==> config.mk <==
export PLATFORM = ihp-sg13g2
export DESIGN_NAME = traffic_light_monitor_flat
export DESIGN_NICKNAME = d
export VERILOG_FILES = /design/src/rtl/traffic_light_monitor_if.sv /design/src/rtl/traffic_light_monitor.sv /design/src/flat_wrapper.sv
export SDC_FILE = /design/constraint.sdc
export NUM_CORES = 1
export LEC_CHECK = 0
export ABC_AREA = 1
export BUFFER_PORTS_ARGS = -buffer_cell sg13g2_buf_4
export CORE_UTILIZATION = 53
export DETAILED_ROUTE_END_ITERATION = 10
export PLACE_DENSITY = 0.79
export SYNTH_ARGS = -nofsm -noshare
export SYNTH_HDL_FRONTEND = slang
export SYNTH_SLANG_ARGS = --single-unit
==> constraint.sdc <==
create_clock -name clk -period 1.24 [get_ports clk]
set_input_delay 0.186 -clock clk [delete_from_list [all_inputs] [get_ports clk]]
set_output_delay 0.186 -clock clk [all_outputs]
set_load 0.03 [all_outputs]
==> src/rtl/traffic_light_monitor_if.sv <==
// Bundle between the traffic-light controller side (master) and the
// monitor (slave): the sampled light bus, the error-clear strobe and all
// decoded status coming back from the monitor.
interface traffic_light_monitor_if #(
  parameter int CNT_W = 8
);
  logic [2:0]       lights;
  logic             clr_err;
  logic [1:0]       phase;
  logic             phase_change;
  logic [CNT_W-1:0] dwell_cnt;
  logic [15:0]      cycle_cnt;
  logic             err_illegal;
  logic             err_order;
  logic             err_short;
  logic             err_timeout;

  modport master (
    output lights, clr_err,
    input  phase, phase_change, dwell_cnt, cycle_cnt,
    input  err_illegal, err_order, err_short, err_timeout
  );

  modport slave (
    input  lights, clr_err,
    output phase, phase_change, dwell_cnt, cycle_cnt,
    output err_illegal, err_order, err_short, err_timeout
  );
endinterface

==> src/rtl/traffic_light_monitor.sv <==
// Passive checker for the traffic-light controller. Decodes the one-hot
// light bus into a phase, times each phase, checks order and dwell limits,
// keeps sticky error flags and counts completed R->G->Y->R cycles.
module traffic_light_monitor #(
  parameter int CNT_W      = 8,
  parameter int MIN_RED    = 4,
  parameter int MIN_GREEN  = 4,
  parameter int MIN_YELLOW = 2,
  parameter int MAX_DWELL  = 200
) (
  input  logic                  clk,
  input  logic                  rst,
  traffic_light_monitor_if.slave mon
);

  typedef enum logic [1:0] {
    ST_IDLE   = 2'b00,
    ST_RED    = 2'b01,
    ST_GREEN  = 2'b10,
    ST_YELLOW = 2'b11
  } state_t;

  localparam logic [CNT_W-1:0] DWELL_SAT  = {CNT_W{1'b1}};
  localparam logic [CNT_W-1:0] DWELL_MAX  = CNT_W'(MAX_DWELL);
  localparam logic [CNT_W-1:0] MIN_R      = CNT_W'(MIN_RED);
  localparam logic [CNT_W-1:0] MIN_G      = CNT_W'(MIN_GREEN);
  localparam logic [CNT_W-1:0] MIN_Y      = CNT_W'(MIN_YELLOW);

  // Error vector bit positions
  localparam int E_TIMEOUT = 0;
  localparam int E_SHORT   = 1;
  localparam int E_ORDER   = 2;
  localparam int E_ILLEGAL = 3;

  state_t           state_reg, state_next;
  state_t           pat_state, succ_state;
  logic             pat_legal;
  logic [CNT_W-1:0] dwell_reg, dwell_next, dwell_inc, min_dwell;
  logic             pc_reg, pc_next;
  logic             partial_reg, partial_next;
  logic [15:0]      cycle_reg, cycle_next;
  logic [3:0]       err_reg, err_next, err_set;

  assign dwell_inc = dwell_reg + 1'b1;

  // Decode the light bus; anything not exactly one-hot is illegal
  always_comb begin
    pat_legal = 1'b1;
    pat_state = ST_IDLE;
    case (mon.lights)
      3'b100:  pat_state = ST_RED;
      3'b001:  pat_state = ST_GREEN;
      3'b010:  pat_state = ST_YELLOW;
      default: pat_legal = 1'b0;
    endcase
  end

  // Per-phase minimum dwell and the only legal successor phase
  always_comb begin
    min_dwell  = '0;
    succ_state = ST_IDLE;
    case (state_reg)
      ST_RED:    begin min_dwell = MIN_R; succ_state = ST_GREEN;  end
      ST_GREEN:  begin min_dwell = MIN_G; succ_state = ST_YELLOW; end
      ST_YELLOW: begin min_dwell = MIN_Y; succ_state = ST_RED;    end
      default:   begin min_dwell = '0;    succ_state = ST_IDLE;   end
    endcase
  end

  // Next-state, dwell timing, cycle counting and error detection
  always_comb begin
    state_next   = state_reg;
    dwell_next   = dwell_reg;
    pc_next      = 1'b0;
    partial_next = partial_reg;
    cycle_next   = cycle_reg;
    err_set      = '0;
    if (!pat_legal) begin
      // Illegal pattern drops to IDLE; no short/order judgement is possible
      state_next          = ST_IDLE;
      dwell_next          = '0;
      partial_next        = 1'b0;
      pc_next             = (state_reg != ST_IDLE);
      err_set[E_ILLEGAL]  = 1'b1;
    end else if (state_reg == ST_IDLE) begin
      // First phase after IDLE has unknown history, so its length is not judged
      state_next   = pat_state;
      dwell_next   = {{(CNT_W-1){1'b0}}, 1'b1};
      pc_next      = 1'b1;
      partial_next = 1'b1;
    end else if (pat_state != state_reg) begin
      if (!partial_reg && (dwell_reg < min_dwell))
        err_set[E_SHORT] = 1'b1;
      if (pat_state != succ_state)
        err_set[E_ORDER] = 1'b1;
      else if (state_reg == ST_YELLOW)
        cycle_next = cycle_reg + 16'd1;
      state_next   = pat_state;
      dwell_next   = {{(CNT_W-1){1'b0}}, 1'b1};
      pc_next      = 1'b1;
      partial_next = 1'b0;
    end else if (dwell_reg != DWELL_SAT) begin
      dwell_next = dwell_inc;
      if (dwell_inc == DWELL_MAX)
        err_set[E_TIMEOUT] = 1'b1;
    end
  end

  // Sticky flags: clear wins over history, a fresh error wins over clear
  for (genvar gi = 0; gi < 4; gi++) begin : g_err
    assign err_next[gi] = (mon.clr_err ? 1'b0 : err_reg[gi]) | err_set[gi];
  end

  // State and status registers
  always_ff @(posedge clk or posedge rst) begin
    if (rst) begin
      state_reg   <= ST_IDLE;
      dwell_reg   <= '0;
      pc_reg      <= 1'b0;
      partial_reg <= 1'b0;
      cycle_reg   <= '0;
      err_reg     <= '0;
    end else begin
      state_reg   <= state_next;
      dwell_reg   <= dwell_next;
      pc_reg      <= pc_next;
      partial_reg <= partial_next;
      cycle_reg   <= cycle_next;
      err_reg     <= err_next;
    end
  end

  assign mon.phase        = state_reg;
  assign mon.phase_change = pc_reg;
  assign mon.dwell_cnt    = dwell_reg;
  assign mon.cycle_cnt    = cycle_reg;
  assign mon.err_illegal  = err_reg[E_ILLEGAL];
  assign mon.err_order    = err_reg[E_ORDER];
  assign mon.err_short    = err_reg[E_SHORT];
  assign mon.err_timeout  = err_reg[E_TIMEOUT];

endmodule

==> src/flat_wrapper.sv <==
// flat-port wrapper written by rule: the top's interface ports become plain ports
module traffic_light_monitor_flat 
#(
  parameter int CNT_W      = 8,
  parameter int MIN_RED    = 4,
  parameter int MIN_GREEN  = 4,
  parameter int MIN_YELLOW = 2,
  parameter int MAX_DWELL  = 200
)
  (clk, rst, mon_lights, mon_clr_err, mon_phase, mon_phase_change, mon_dwell_cnt, mon_cycle_cnt, mon_err_illegal, mon_err_order, mon_err_short, mon_err_timeout);
  traffic_light_monitor_if #(.CNT_W(CNT_W)) mon_i ();
  input  logic clk;
  input  logic rst;
  input wire logic [$bits(mon_i.lights)-1:0] mon_lights;
  input wire logic [$bits(mon_i.clr_err)-1:0] mon_clr_err;
  output wire logic [$bits(mon_i.phase)-1:0] mon_phase;
  output wire logic [$bits(mon_i.phase_change)-1:0] mon_phase_change;
  output wire logic [$bits(mon_i.dwell_cnt)-1:0] mon_dwell_cnt;
  output wire logic [$bits(mon_i.cycle_cnt)-1:0] mon_cycle_cnt;
  output wire logic [$bits(mon_i.err_illegal)-1:0] mon_err_illegal;
  output wire logic [$bits(mon_i.err_order)-1:0] mon_err_order;
  output wire logic [$bits(mon_i.err_short)-1:0] mon_err_short;
  output wire logic [$bits(mon_i.err_timeout)-1:0] mon_err_timeout;
  assign mon_i.lights = mon_lights;
  assign mon_i.clr_err = mon_clr_err;
  assign mon_phase = mon_i.phase;
  assign mon_phase_change = mon_i.phase_change;
  assign mon_dwell_cnt = mon_i.dwell_cnt;
  assign mon_cycle_cnt = mon_i.cycle_cnt;
  assign mon_err_illegal = mon_i.err_illegal;
  assign mon_err_order = mon_i.err_order;
  assign mon_err_short = mon_i.err_short;
  assign mon_err_timeout = mon_i.err_timeout;
  traffic_light_monitor #(.CNT_W(CNT_W), .MIN_RED(MIN_RED), .MIN_GREEN(MIN_GREEN), .MIN_YELLOW(MIN_YELLOW), .MAX_DWELL(MAX_DWELL)) u_core (.clk(clk), .rst(rst), .mon(mon_i));
endmodule
==> run_summary.xml, run 1 <==
<?xml version="1.0" encoding="UTF-8"?>
<metrics>
  <group name="setup_path">
    <metric name="crit_path_buf_inv_count" unit="">1</metric>
    <metric name="worst_path_dominant_cell_family" unit="">simple AND/OR/NAND/NOR gates</metric>
    <metric name="critical-path-slowest-cell" unit="">sg13g2_dfrbpq_1</metric>
    <metric name="setup.worst_path.end_class" unit="">flop</metric>
    <metric name="end_of_the_critical_path" unit="">u_core.mon.cycle_cnt[13]</metric>
    <metric name="timing.critical_path.arrival" unit="ns">1.25</metric>
    <metric name="critical_path_cell_count" unit="">8</metric>
    <metric name="worst_r2r_path_depth" unit="">8</metric>
    <metric name="regToRegStartpoint" unit="">u_core.mon.cycle_cnt[0]</metric>
    <metric name="setup.worst_path.start_class" unit="">flop</metric>
    <metric name="worstPathCellList" unit="">nand2_2, nor2_2, nand3_1, buf_1, nor3_2, nand3_1, nor2b_2, xor2_1</metric>
    <metric name="max_stage_delay" unit="ns">0.21</metric>
    <metric name="timing_worst_setup_path_type" unit="">flop to flop</metric>
    <metric name="timing.reg2reg.setup_slack" unit="ns">0.07</metric>
    <metric name="reg2reg_to" unit="">u_core.mon.cycle_cnt[13]</metric>
    <metric name="timing.critical_path.mode_cell" unit="">sg13g2_nand3_1</metric>
    <metric name="timing.critical_path.fanout_max" unit="">3</metric>
    <metric name="critPathLaunch" unit="">u_core.mon.cycle_cnt[0]</metric>
    <metric name="worst-endpoint-required" unit="ns">1.32</metric>
  </group>
  <group name="sta">
    <metric name="rsz0062_at_grt" unit="">yes</metric>
    <metric name="fmax" unit="MHz">856</metric>
    <metric name="fanout_violations" unit="">0</metric>
    <metric name="layout_worst_path_cycle_share" unit="">0.943</metric>
    <metric name="clock_skew" unit="ns">0.00396</metric>
    <metric name="worst-slew-pin-transition" unit="ns">0.230</metric>
    <metric name="timing.final.setup_violations" unit="">0</metric>
    <metric name="timing_hold_violations_final" unit="">0</metric>
    <metric name="timing.final.max_slew_violations" unit="">0</metric>
    <metric name="fin_hold_ws" unit="ns">0.139</metric>
    <metric name="min_period" unit="ns">1.17</metric>
    <metric name="timing.slew.headroom" unit="">0.908</metric>
  </group>
  <group name="global_route">
    <metric name="grt_first_pass_wirelength" unit="um">7860</metric>
    <metric name="grt_use_total" unit="">0.0668</metric>
    <metric name="maximum_number_of_pins_on_one_net_before_global_route_repair" unit="">9</metric>
    <metric name="grt_remaining_overflow" unit="">0</metric>
    <metric name="antenna_found_initial" unit="">0</metric>
    <metric name="grt_pass1_vias" unit="">1207</metric>
  </group>
  <group name="detailed_routing">
    <metric name="drt-total-wl" unit="um">5070</metric>
    <metric name="dr.pass1.iters" unit="">4</metric>
    <metric name="drc_errors" unit="">0</metric>
    <metric name="vias" unit="">1262</metric>
    <metric name="detail-route-antenna-nets" unit="">0</metric>
    <metric name="wl_per_cell" unit="um">22.3</metric>
    <metric name="drt-initial-drc-count" unit="">48</metric>
    <metric name="via_per_inst" unit="">5.56</metric>
  </group>
  <group name="clock_tree">
    <metric name="clock_tree_from_tritoncts" unit="">built</metric>
    <metric name="holdBufCountCts" unit="">0</metric>
    <metric name="clock_tree_root_buffer_cell" unit="">sg13g2_buf_4</metric>
    <metric name="cts.clk_slew.worst_paths" unit="ns">0.04</metric>
    <metric name="cts_inserted_buffers" unit="">9</metric>
    <metric name="clock_sink_count" unit="">32</metric>
    <metric name="cts-htree-levels" unit="">3</metric>
    <metric name="max_buffers_root_to_sink" unit="">2</metric>
    <metric name="clkLatencyLatePin" unit="ns">0.21</metric>
  </group>
  <group name="finish">
    <metric name="layout.cell_area.non_filler" unit="um^2">3610</metric>
    <metric name="final_core_util" unit="">0.747</metric>
    <metric name="synthToLayoutAreaGrowth" unit="%">33.5</metric>
    <metric name="largest_register_ffs" unit="">16</metric>
    <metric name="antenna_cells_inserted" unit="">0</metric>
    <metric name="post_layout_nonfiller_instances" unit="">227</metric>
    <metric name="drive_gt1_frac" unit="">0.322</metric>
    <metric name="top_library_cells_by_usage_in_the_layout_fill_and_taps_aside" unit="">45 x sg13g2_buf_4, 27 x sg13g2_buf_1, 24 x sg13g2_dfrbpq_1</metric>
    <metric name="nets" unit="">235</metric>
    <metric name="layout.cells.most_common" unit="">sg13g2_buf_4</metric>
  </group>
  <group name="placement">
    <metric name="io_buffer_count" unit="">36</metric>
    <metric name="cell_count_after_placement" unit="">202</metric>
    <metric name="post_place_instance_area" unit="um^2">3330</metric>
    <metric name="place_congestion" unit="">0.475</metric>
    <metric name="hpwl" unit="um">3940</metric>
  </group>
  <group name="run">
    <metric name="maxCapViolCount" unit="">0</metric>
  </group>
  <group name="synth">
    <metric name="postSynthAreaPerCell" unit="um^2">17.6</metric>
    <metric name="synth-seq-area-share" unit="">0.580</metric>
    <metric name="synth_cell_type_count" unit="">21</metric>
    <metric name="synthXorXnorAreaFrac" unit="">0.0966</metric>
    <metric name="yosys.area_share.simple" unit="">0.219</metric>
    <metric name="dominant_combinational_cell_family_by_area_after_synthesis" unit="">simple AND/OR/NAND/NOR gates</metric>
    <metric name="mappedNetlistNets" unit="">160</metric>
    <metric name="syn-cell-area" unit="um^2">2700</metric>
    <metric name="netlist_instances" unit="">154</metric>
    <metric name="muxShareOfSynthArea" unit="">0</metric>
    <metric name="flop_and_latch_count_out_of_synthesis" unit="">32</metric>
    <metric name="synth_compound_area_frac" unit="">0.0570</metric>
    <metric name="synth_warnings" unit="">1</metric>
  </group>
  <group name="floorplanning">
    <metric name="fp.dieArea" unit="um^2">11300</metric>
    <metric name="die_h" unit="um">106</metric>
    <metric name="tap-cell-count" unit="">0</metric>
    <metric name="rows" unit="">18</metric>
    <metric name="die_wd" unit="um">106</metric>
    <metric name="initial_utilization" unit="">0.559</metric>
    <metric name="boundaryPins" unit="">37</metric>
    <metric name="floorplan.core_area" unit="um^2">4830</metric>
  </group>
  <group name="power_and_ir_drop">
    <metric name="vdd_drop_max" unit="V">0.00676</metric>
    <metric name="power_density" unit="nW/um^2">592</metric>
    <metric name="leakage" unit="nW">102</metric>
  </group>
  <group name="status">
    <metric name="status" unit="">finished clean</metric>
  </group>
  <group name="hold_path">
    <metric name="holdCritPathClass" unit="">input port to flop</metric>
  </group>
</metrics>
[synthesized netlist by cell type (all sizes together)]
cell type / number / area share
dfrbpq: 32 / 0.58
nand2: 24 / 0.070
inv: 23 / 0.048
o21ai: 13 / 0.044
xnor2: 12 / 0.064
nand3: 11 / 0.037
nor2: 10 / 0.031
nor2b: 8 / 0.030
xor2: 6 / 0.032
a21oi: 4 / 0.013
nor4: 4 / 0.020
nand4: 3 / 0.012
nor3: 2 / 0.0094
and3: 1 / 0.0047
nand2b: 1 / 0.0054
[worst reg2reg max path, stage delays in order (launching register included)]
cell             delay (ns)
sg13g2_dfrbpq_1        0.21
sg13g2_nand2_2         0.07
sg13g2_nor2_2          0.07
sg13g2_nand3_1         0.12
sg13g2_buf_1           0.11
sg13g2_nor3_2          0.10
sg13g2_nand3_1         0.13
sg13g2_nor2b_2         0.10
sg13g2_xor2_1          0.13
[through the flow]
stage	power, mW	setup WS, ns	TNS (ns)
3_5_place_dp	1.65	0.0184	0
5_1_grt	2.22	-0.0535	-0.146
2_1_floorplan	1.56	0.0170	0
4_1_cts	2.14	0.0229	0
6_report	2.14	0.0712	0
3_3_place_gp	1.65	0.0811	0
[per-layer routing]
layer	global-route usage	wire (um)	up-vias
Metal1	-	-	672
Metal2	0.182	2860	556
Metal3	0.0959	2040	29
Metal4	0	146	5
Metal5	0	27	-
[repair_timing]
action / in CTS / in global routing
resized for setup: 0 / 13
endpoints found under the hold margin: 0 / 0
setup buffers: 0 / 16
endpoints found under the setup margin: 0 / 12
[report_power, final]
group	switching, mW	internal (mW)	total [mW]
Combinational	0.109	0.0768	0.186
Clock	0.227	0.265	0.491
Sequential	0.0199	1.44	1.46
Total	0.356	1.78	2.14
[how the worst min path moves through the flow]
stage | startpoint | end | slack, ns | cells after the start
global route | mon_clr_err | u_core.err_reg[2] | 0.12 | 2
global placement | u_core.mon.cycle_cnt[7] | u_core.mon.cycle_cnt[7] | 0.28 | 1
floorplan | mon_clr_err | u_core.err_reg[0] | 0.27 | 1
detailed placement | u_core.mon.cycle_cnt[6] | u_core.mon.cycle_cnt[6] | 0.29 | 1
CTS | mon_clr_err | u_core.err_reg[0] | 0.13 | 2
finish | mon_clr_err | u_core.err_reg[0] | 0.14 | 2
[cells by family after synthesis]
group	after synthesis
AO/OA/AOI/OAI	17
flip-flops	32
AND/OR/NAND/NOR	64
XOR/XNOR	18
buffers and inverters	23
[final cells by class]
type	count	area, um^2
clock buffers	9	131
fillers	211	1220
inverters	23	129
multi-input cells	99	1030
flip-flops and latches	32	1580
repair buffers	64	742
Power figures use the tool's default switching activity.
==> run 2: changes to the inputs <==
- PLACE_DENSITY: 0.79 -> 0.87
==> run_summary.xml, run 2 (synthesis gave the netlist of run 1 again) <==
<?xml version="1.0" encoding="UTF-8"?>
<metrics>
  <group name="detailed_routing">
    <metric name="detail-route-antenna-nets" unit="">0</metric>
    <metric name="wl_per_cell" unit="um">24.0</metric>
    <metric name="vias" unit="">1254</metric>
    <metric name="drc_errors" unit="">0</metric>
    <metric name="drt-total-wl" unit="um">5330</metric>
    <metric name="drt-initial-drc-count" unit="">110</metric>
    <metric name="dr.pass1.iters" unit="">4</metric>
    <metric name="via_per_inst" unit="">5.65</metric>
  </group>
  <group name="floorplanning">
    <metric name="fp.dieArea" unit="um^2">11300</metric>
    <metric name="boundaryPins" unit="">37</metric>
    <metric name="initial_utilization" unit="">0.559</metric>
    <metric name="die_wd" unit="um">106</metric>
    <metric name="floorplan.core_area" unit="um^2">4830</metric>
    <metric name="die_h" unit="um">106</metric>
    <metric name="rows" unit="">18</metric>
    <metric name="tap-cell-count" unit="">0</metric>
  </group>
  <group name="sta">
    <metric name="fanout_violations" unit="">0</metric>
    <metric name="timing.final.max_slew_violations" unit="">0</metric>
    <metric name="setup_total_negative_slack" unit="ns">0</metric>
    <metric name="worst-slew-pin-transition" unit="ns">0.215</metric>
    <metric name="fmax" unit="MHz">860</metric>
    <metric name="timing.slew.headroom" unit="">0.914</metric>
    <metric name="timing_hold_violations_final" unit="">0</metric>
    <metric name="min_period" unit="ns">1.16</metric>
    <metric name="clock_skew" unit="ns">0.00225</metric>
    <metric name="rsz0062_at_grt" unit="">yes</metric>
    <metric name="timing.final.setup_violations" unit="">0</metric>
    <metric name="layout_worst_path_cycle_share" unit="">0.938</metric>
  </group>
  <group name="power_and_ir_drop">
    <metric name="swShare" unit="">0.159</metric>
    <metric name="leakage" unit="nW">108</metric>
    <metric name="power_density" unit="nW/um^2">593</metric>
    <metric name="share_seq_of_total_power" unit="">0.690</metric>
    <metric name="combPwrFrac" unit="">0.085</metric>
    <metric name="net-switching-power" unit="mW">0.337</metric>
    <metric name="power_frac_clock" unit="">0.225</metric>
    <metric name="cellInternalPower" unit="mW">1.78</metric>
    <metric name="vdd_drop_max" unit="V">0.0176</metric>
  </group>
  <group name="finish">
    <metric name="layout.filler_cells" unit="">198</metric>
    <metric name="antenna_cells_inserted" unit="">0</metric>
    <metric name="final_core_util" unit="">0.738</metric>
    <metric name="top_library_cells_by_usage_in_the_layout_fill_and_taps_aside" unit="">46 x sg13g2_buf_4, 23 x sg13g2_dfrbpq_1, 22 x sg13g2_buf_1</metric>
    <metric name="layout.cells.most_common" unit="">sg13g2_buf_4</metric>
    <metric name="combined_area_of_the_multi_input_logic_cells" unit="um^2">1030</metric>
    <metric name="drive_gt1_frac" unit="">0.338</metric>
    <metric name="layout.area.seq" unit="um^2">1580</metric>
    <metric name="layout.cell_area.non_filler" unit="um^2">3570</metric>
    <metric name="nets" unit="">230</metric>
    <metric name="largest_register_ffs" unit="">16</metric>
    <metric name="post_layout_nonfiller_instances" unit="">222</metric>
    <metric name="synthToLayoutAreaGrowth" unit="%">32.0</metric>
  </group>
  <group name="setup_path">
    <metric name="timing.critical_path.fanout_max" unit="">3</metric>
    <metric name="timing_worst_setup_path_type" unit="">flop to flop</metric>
    <metric name="timing.critical_path.arrival" unit="ns">1.26</metric>
    <metric name="setup.worst_path.end_class" unit="">flop</metric>
    <metric name="regToRegStartpoint" unit="">u_core.mon.cycle_cnt[3]</metric>
    <metric name="critPathLaunch" unit="">u_core.mon.cycle_cnt[3]</metric>
    <metric name="setup.worst_path.start_class" unit="">flop</metric>
    <metric name="worst-endpoint-required" unit="ns">1.34</metric>
    <metric name="timing.reg2reg.setup_slack" unit="ns">0.08</metric>
  </group>
  <group name="clock_tree">
    <metric name="cts-htree-levels" unit="">3</metric>
    <metric name="cts.clk_slew.worst_paths" unit="ns">0.03</metric>
    <metric name="max_buffers_root_to_sink" unit="">2</metric>
    <metric name="clkLatencyLatePin" unit="ns">0.21</metric>
    <metric name="clock_sink_count" unit="">32</metric>
    <metric name="clock_tree_from_tritoncts" unit="">built</metric>
    <metric name="cts_inserted_buffers" unit="">9</metric>
    <metric name="clock_tree_root_buffer_cell" unit="">sg13g2_buf_4</metric>
    <metric name="holdBufCountCts" unit="">0</metric>
  </group>
  <group name="placement">
    <metric name="place_congestion" unit="">0.508</metric>
    <metric name="cell_count_after_placement" unit="">200</metric>
    <metric name="post_place_instance_area" unit="um^2">3300</metric>
    <metric name="hpwl" unit="um">3950</metric>
    <metric name="io_buffer_count" unit="">36</metric>
  </group>
  <group name="run">
    <metric name="maxCapViolCount" unit="">0</metric>
  </group>
  <group name="global_route">
    <metric name="antenna_found_initial" unit="">0</metric>
    <metric name="grt_use_total" unit="">0.0699</metric>
    <metric name="grt_first_pass_wirelength" unit="um">8140</metric>
    <metric name="grt_remaining_overflow" unit="">0</metric>
    <metric name="maximum_number_of_pins_on_one_net_before_global_route_repair" unit="">9</metric>
    <metric name="grt_pass1_vias" unit="">1171</metric>
  </group>
  <group name="hold_path">
    <metric name="hold_path_startpoint" unit="">mon_clr_err</metric>
    <metric name="holdCritPathClass" unit="">input port to flop</metric>
  </group>
  <group name="status">
    <metric name="status" unit="">finished clean</metric>
  </group>
</metrics>
-- run 2: changes by cell type in the layout (fill, tap and decap cells not counted), sizes merged --
cell	before	now
buf	73	68
-- run 2: path summary, 6_finish.rpt --
kind	cells past startpoint	to
worst max-delay path	9	u_core.mon.cycle_cnt[14]
worst min-delay path	2	u_core.err_reg[3]
worst max register to register	9	u_core.mon.cycle_cnt[14]
worst min register to register	2	u_core.err_reg[1]
max in group asynchronous	3	u_core.mon.cycle_cnt[7]
min in group asynchronous	2	u_core.err_reg[2]
-- run 2: cell type report --
cell class                 instances  area share
clock buffer                       9      0.0366
inverter                          23      0.0361
multi-input combinational         99       0.288
sequential                        32       0.444
timing repair buffer              59       0.195
-- run 2: worst max-delay path, stage by stage, from the launching register on --
cell and delay (ns):
sg13g2_dfrbpq_2 0.20, sg13g2_nand2_2 0.06, sg13g2_nor2_2 0.07, sg13g2_nand3_1 0.09, sg13g2_buf_4 0.11, sg13g2_nor3_2 0.10
sg13g2_nand3_1 0.16, sg13g2_nor2b_2 0.10, sg13g2_nand3_1 0.09, sg13g2_nand2_1 0.05
-- run 2: timing repair --
item / in CTS / in global routing
pin swaps: 1 / 8
setup endpoints to repair: 3 / 11
endpoints found under the hold margin: 0 / 0
resized for setup: 0 / 15
setup buffers: 1 / 12
-- run 2: power groups by stage --
| stage | Sequential (mW) | Clock [mW] | Combinational, mW |
|---|---|---|---|
| floorplan | 1.50 | 0 | 0.0595 |
| global placement | 1.47 | 0 | 0.171 |
| detailed placement | 1.47 | 0 | 0.177 |
| CTS | 1.46 | 0.488 | 0.178 |
| global route | 1.46 | 0.538 | 0.196 |
| finish | 1.46 | 0.476 | 0.180 |
-- run 2: layer usage --
metal / wire length, um / part of all wire / global-route usage / vias to the layer above
Metal5: 0 / 0 / 0 / -
Metal1: - / - / - / 661
Metal2: 3020 / 0.57 / 0.197 / 553
Metal3: 2080 / 0.39 / 0.0952 / 40
Metal4: 236 / 0.044 / 0 / 0
-- run 2: per-stage QoR --
step,hold WS [ns],setup slack [ns],power [mW]
final,0.140,0.0773,2.12
after floorplan,0.267,0.0170,1.56
after CTS,0.131,0.00528,2.12
after global routing,0.117,-0.0329,2.20
after global placement,0.281,0.0446,1.64
after detailed placement,0.282,0.00154,1.65
==> run 3: changes to the inputs <==
- CELL_PAD_IN_SITES_DETAIL_PLACEMENT: not set -> 2
- CELL_PAD_IN_SITES_GLOBAL_PLACEMENT: not set -> 2
- CORE_UTILIZATION: 53 -> 35
==> run_summary.xml, run 3 (synthesis gave the netlist of run 1 again) <==
<?xml version="1.0" encoding="UTF-8"?>
<metrics>
  <group name="status">
    <metric name="status" unit="">complete, but fails checks</metric>
    <metric name="violated_checks" unit="">negative setup slack</metric>
  </group>
  <group name="floorplanning">
    <metric name="tap-cell-count" unit="">0</metric>
    <metric name="die_h" unit="um">123</metric>
    <metric name="rows" unit="">22</metric>
    <metric name="boundaryPins" unit="">37</metric>
    <metric name="floorplan.core_area" unit="um^2">7260</metric>
    <metric name="die_wd" unit="um">123</metric>
    <metric name="initial_utilization" unit="">0.372</metric>
    <metric name="fp.dieArea" unit="um^2">15100</metric>
  </group>
  <group name="placement">
    <metric name="place_congestion" unit="">0.497</metric>
    <metric name="post-place-ws" unit="ns">-0.0291</metric>
    <metric name="io_buffer_count" unit="">36</metric>
    <metric name="hpwl" unit="um">4690</metric>
    <metric name="cell_count_after_placement" unit="">203</metric>
  </group>
  <group name="detailed_routing">
    <metric name="wl_metal4" unit="um">47</metric>
    <metric name="drt-total-wl" unit="um">6190</metric>
    <metric name="drc_errors" unit="">0</metric>
    <metric name="drt-initial-drc-count" unit="">69</metric>
    <metric name="dr.pass1.iters" unit="">4</metric>
    <metric name="detail-route-antenna-nets" unit="">0</metric>
    <metric name="wl_per_cell" unit="um">27.6</metric>
    <metric name="detailroute.wirelength.metal3" unit="um">2440</metric>
    <metric name="vias" unit="">1284</metric>
    <metric name="routedLengthmetal2" unit="um">3700</metric>
    <metric name="via_per_inst" unit="">5.73</metric>
  </group>
  <group name="global_route">
    <metric name="antenna_found_initial" unit="">0</metric>
    <metric name="grt_remaining_overflow" unit="">0</metric>
    <metric name="maximum_number_of_pins_on_one_net_before_global_route_repair" unit="">9</metric>
    <metric name="grt_pass1_vias" unit="">1305</metric>
    <metric name="grt_use_total" unit="">0.0560</metric>
    <metric name="grt_first_pass_wirelength" unit="um">9250</metric>
  </group>
  <group name="run">
    <metric name="maxCapViolCount" unit="">0</metric>
  </group>
  <group name="finish">
    <metric name="layout.filler_cells" unit="">475</metric>
    <metric name="synthToLayoutAreaGrowth" unit="%">31.9</metric>
    <metric name="top_library_cells_by_usage_in_the_layout_fill_and_taps_aside" unit="">45 x sg13g2_buf_4, 24 x sg13g2_buf_1, 22 x sg13g2_dfrbpq_1</metric>
    <metric name="post_layout_nonfiller_instances" unit="">224</metric>
    <metric name="nets" unit="">232</metric>
    <metric name="drive_gt1_frac" unit="">0.321</metric>
    <metric name="combined_area_of_the_multi_input_logic_cells" unit="um^2">1010</metric>
    <metric name="largest_register_ffs" unit="">16</metric>
    <metric name="layout.area.seq" unit="um^2">1590</metric>
    <metric name="layout.cells.most_common" unit="">sg13g2_buf_4</metric>
    <metric name="antenna_cells_inserted" unit="">0</metric>
  </group>
  <group name="sta">
    <metric name="fin_hold_ws" unit="ns">0.131</metric>
    <metric name="timing_hold_violations_final" unit="">0</metric>
    <metric name="fanout_violations" unit="">0</metric>
    <metric name="min_period" unit="ns">1.25</metric>
    <metric name="timing.final.max_slew_violations" unit="">0</metric>
    <metric name="layout_worst_path_cycle_share" unit="">1.01</metric>
    <metric name="fmax" unit="MHz">802</metric>
    <metric name="clock_skew" unit="ns">0.00443</metric>
    <metric name="timing.final.setup_violations" unit="">1</metric>
    <metric name="timing.slew.headroom" unit="">0.901</metric>
    <metric name="finalWorstSetupSlack" unit="ns">-0.00682</metric>
    <metric name="worst-slew-pin-transition" unit="ns">0.247</metric>
  </group>
  <group name="clock_tree">
    <metric name="clock_tree_root_buffer_cell" unit="">sg13g2_buf_4</metric>
    <metric name="max_buffers_root_to_sink" unit="">2</metric>
    <metric name="cts_inserted_buffers" unit="">9</metric>
    <metric name="clkLatencyLatePin" unit="ns">0.22</metric>
    <metric name="cts-htree-levels" unit="">3</metric>
    <metric name="clock_sink_count" unit="">32</metric>
    <metric name="cts.clk_slew.worst_paths" unit="ns">0.04</metric>
    <metric name="clock_tree_from_tritoncts" unit="">built</metric>
  </group>
  <group name="setup_path">
    <metric name="timing_worst_setup_path_type" unit="">flop to flop</metric>
    <metric name="setup.worst_path.end_class" unit="">flop</metric>
    <metric name="worst-endpoint-required" unit="ns">1.34</metric>
    <metric name="timing.critical_path.fanout_max" unit="">3</metric>
    <metric name="setup.worst_path.start_class" unit="">flop</metric>
    <metric name="timing.critical_path.arrival" unit="ns">1.35</metric>
    <metric name="worst_r2r_path_depth" unit="">8</metric>
  </group>
  <group name="hold_path">
    <metric name="hold_depth" unit="">2</metric>
    <metric name="holdCritPathClass" unit="">input port to flop</metric>
  </group>
  <group name="power_and_ir_drop">
    <metric name="leakage" unit="nW">246</metric>
    <metric name="power_density" unit="nW/um^2">602</metric>
    <metric name="vdd_drop_max" unit="V">0.00475</metric>
  </group>
</metrics>
-- run 3: cell count changes in the layout (fill, tap and decap cells not counted), sizes merged --
cell and delta:
buf +2
-- run 3: cell type report --
type / instances / share of cell area
Clock buffer: 9 / 0.0366
Timing Repair Buffer: 61 / 0.198
Multi-Input combinational cell: 99 / 0.284
Inverter: 23 / 0.0361
Sequential cell: 32 / 0.445
-- run 3: final timing paths --
kind	start	to	slack (ns)
hold reg to reg	u_core.mon.cycle_cnt[6]	u_core.mon.cycle_cnt[6]	0.29
setup / recovery	u_core.mon.cycle_cnt[3]	u_core.mon.cycle_cnt[15]	-0.007
setup reg to reg	u_core.mon.cycle_cnt[3]	u_core.mon.cycle_cnt[15]	-0.007
max in group asynchronous	rst	u_core.mon.dwell_cnt[3]	0.60
hold / removal	mon_clr_err	u_core.err_reg[1]	0.13
min in group asynchronous	rst	u_core.mon.cycle_cnt[15]	0.32
-- run 3: power breakdown --
| part | total (mW) | internal, mW | switching (mW) |
|---|---|---|---|
| Clock | 0.498 | 0.265 | 0.233 |
| Sequential | 1.46 | 1.44 | 0.0201 |
| Combinational | 0.186 | 0.0752 | 0.111 |
-- run 3: worst max-delay path: stages (launching register included) --
cell and delay [ns]:
sg13g2_dfrbpq_2 0.21, sg13g2_nand2_1 0.06, sg13g2_nor2_1 0.10, sg13g2_nand3_1 0.15, sg13g2_buf_2 0.13, sg13g2_nor4_2 0.21
sg13g2_nand4_1 0.17, sg13g2_nand2_1 0.05, sg13g2_nand2_1 0.05
-- run 3: metrics by stage --
| step | utilization | area (um^2) | setup TNS, ns | power (mW) |
|---|---|---|---|---|
| after floorplan | - | 2700 | 0 | 1.56 |
| after global placement | 0.457 | 3320 | 0 | 1.65 |
| after detailed placement | 0.457 | 3320 | -0.0717 | 1.66 |
| after CTS | 0.475 | 3450 | 0 | 2.16 |
| after global routing | 0.491 | 3570 | -0.489 | 2.23 |
| final | 0.491 | 3570 | -0.00682 | 2.15 |
-- run 3: per-layer routing --
layer,vias up,part of all wire,global-route usage
Metal1,664,-,-
Metal2,612,0.60,0.153
Metal3,8,0.39,0.0804
Metal4,0,0.0076,0
Metal5,-,0,0
-- run 3: what timing repair did --
action                     in CTS  in global routing
hold buffers                    0                  0
setup endpoints to repair       1                 11
setup buffers                   0                 12
pin swaps                       1                  8
gates resized for setup         0                 13
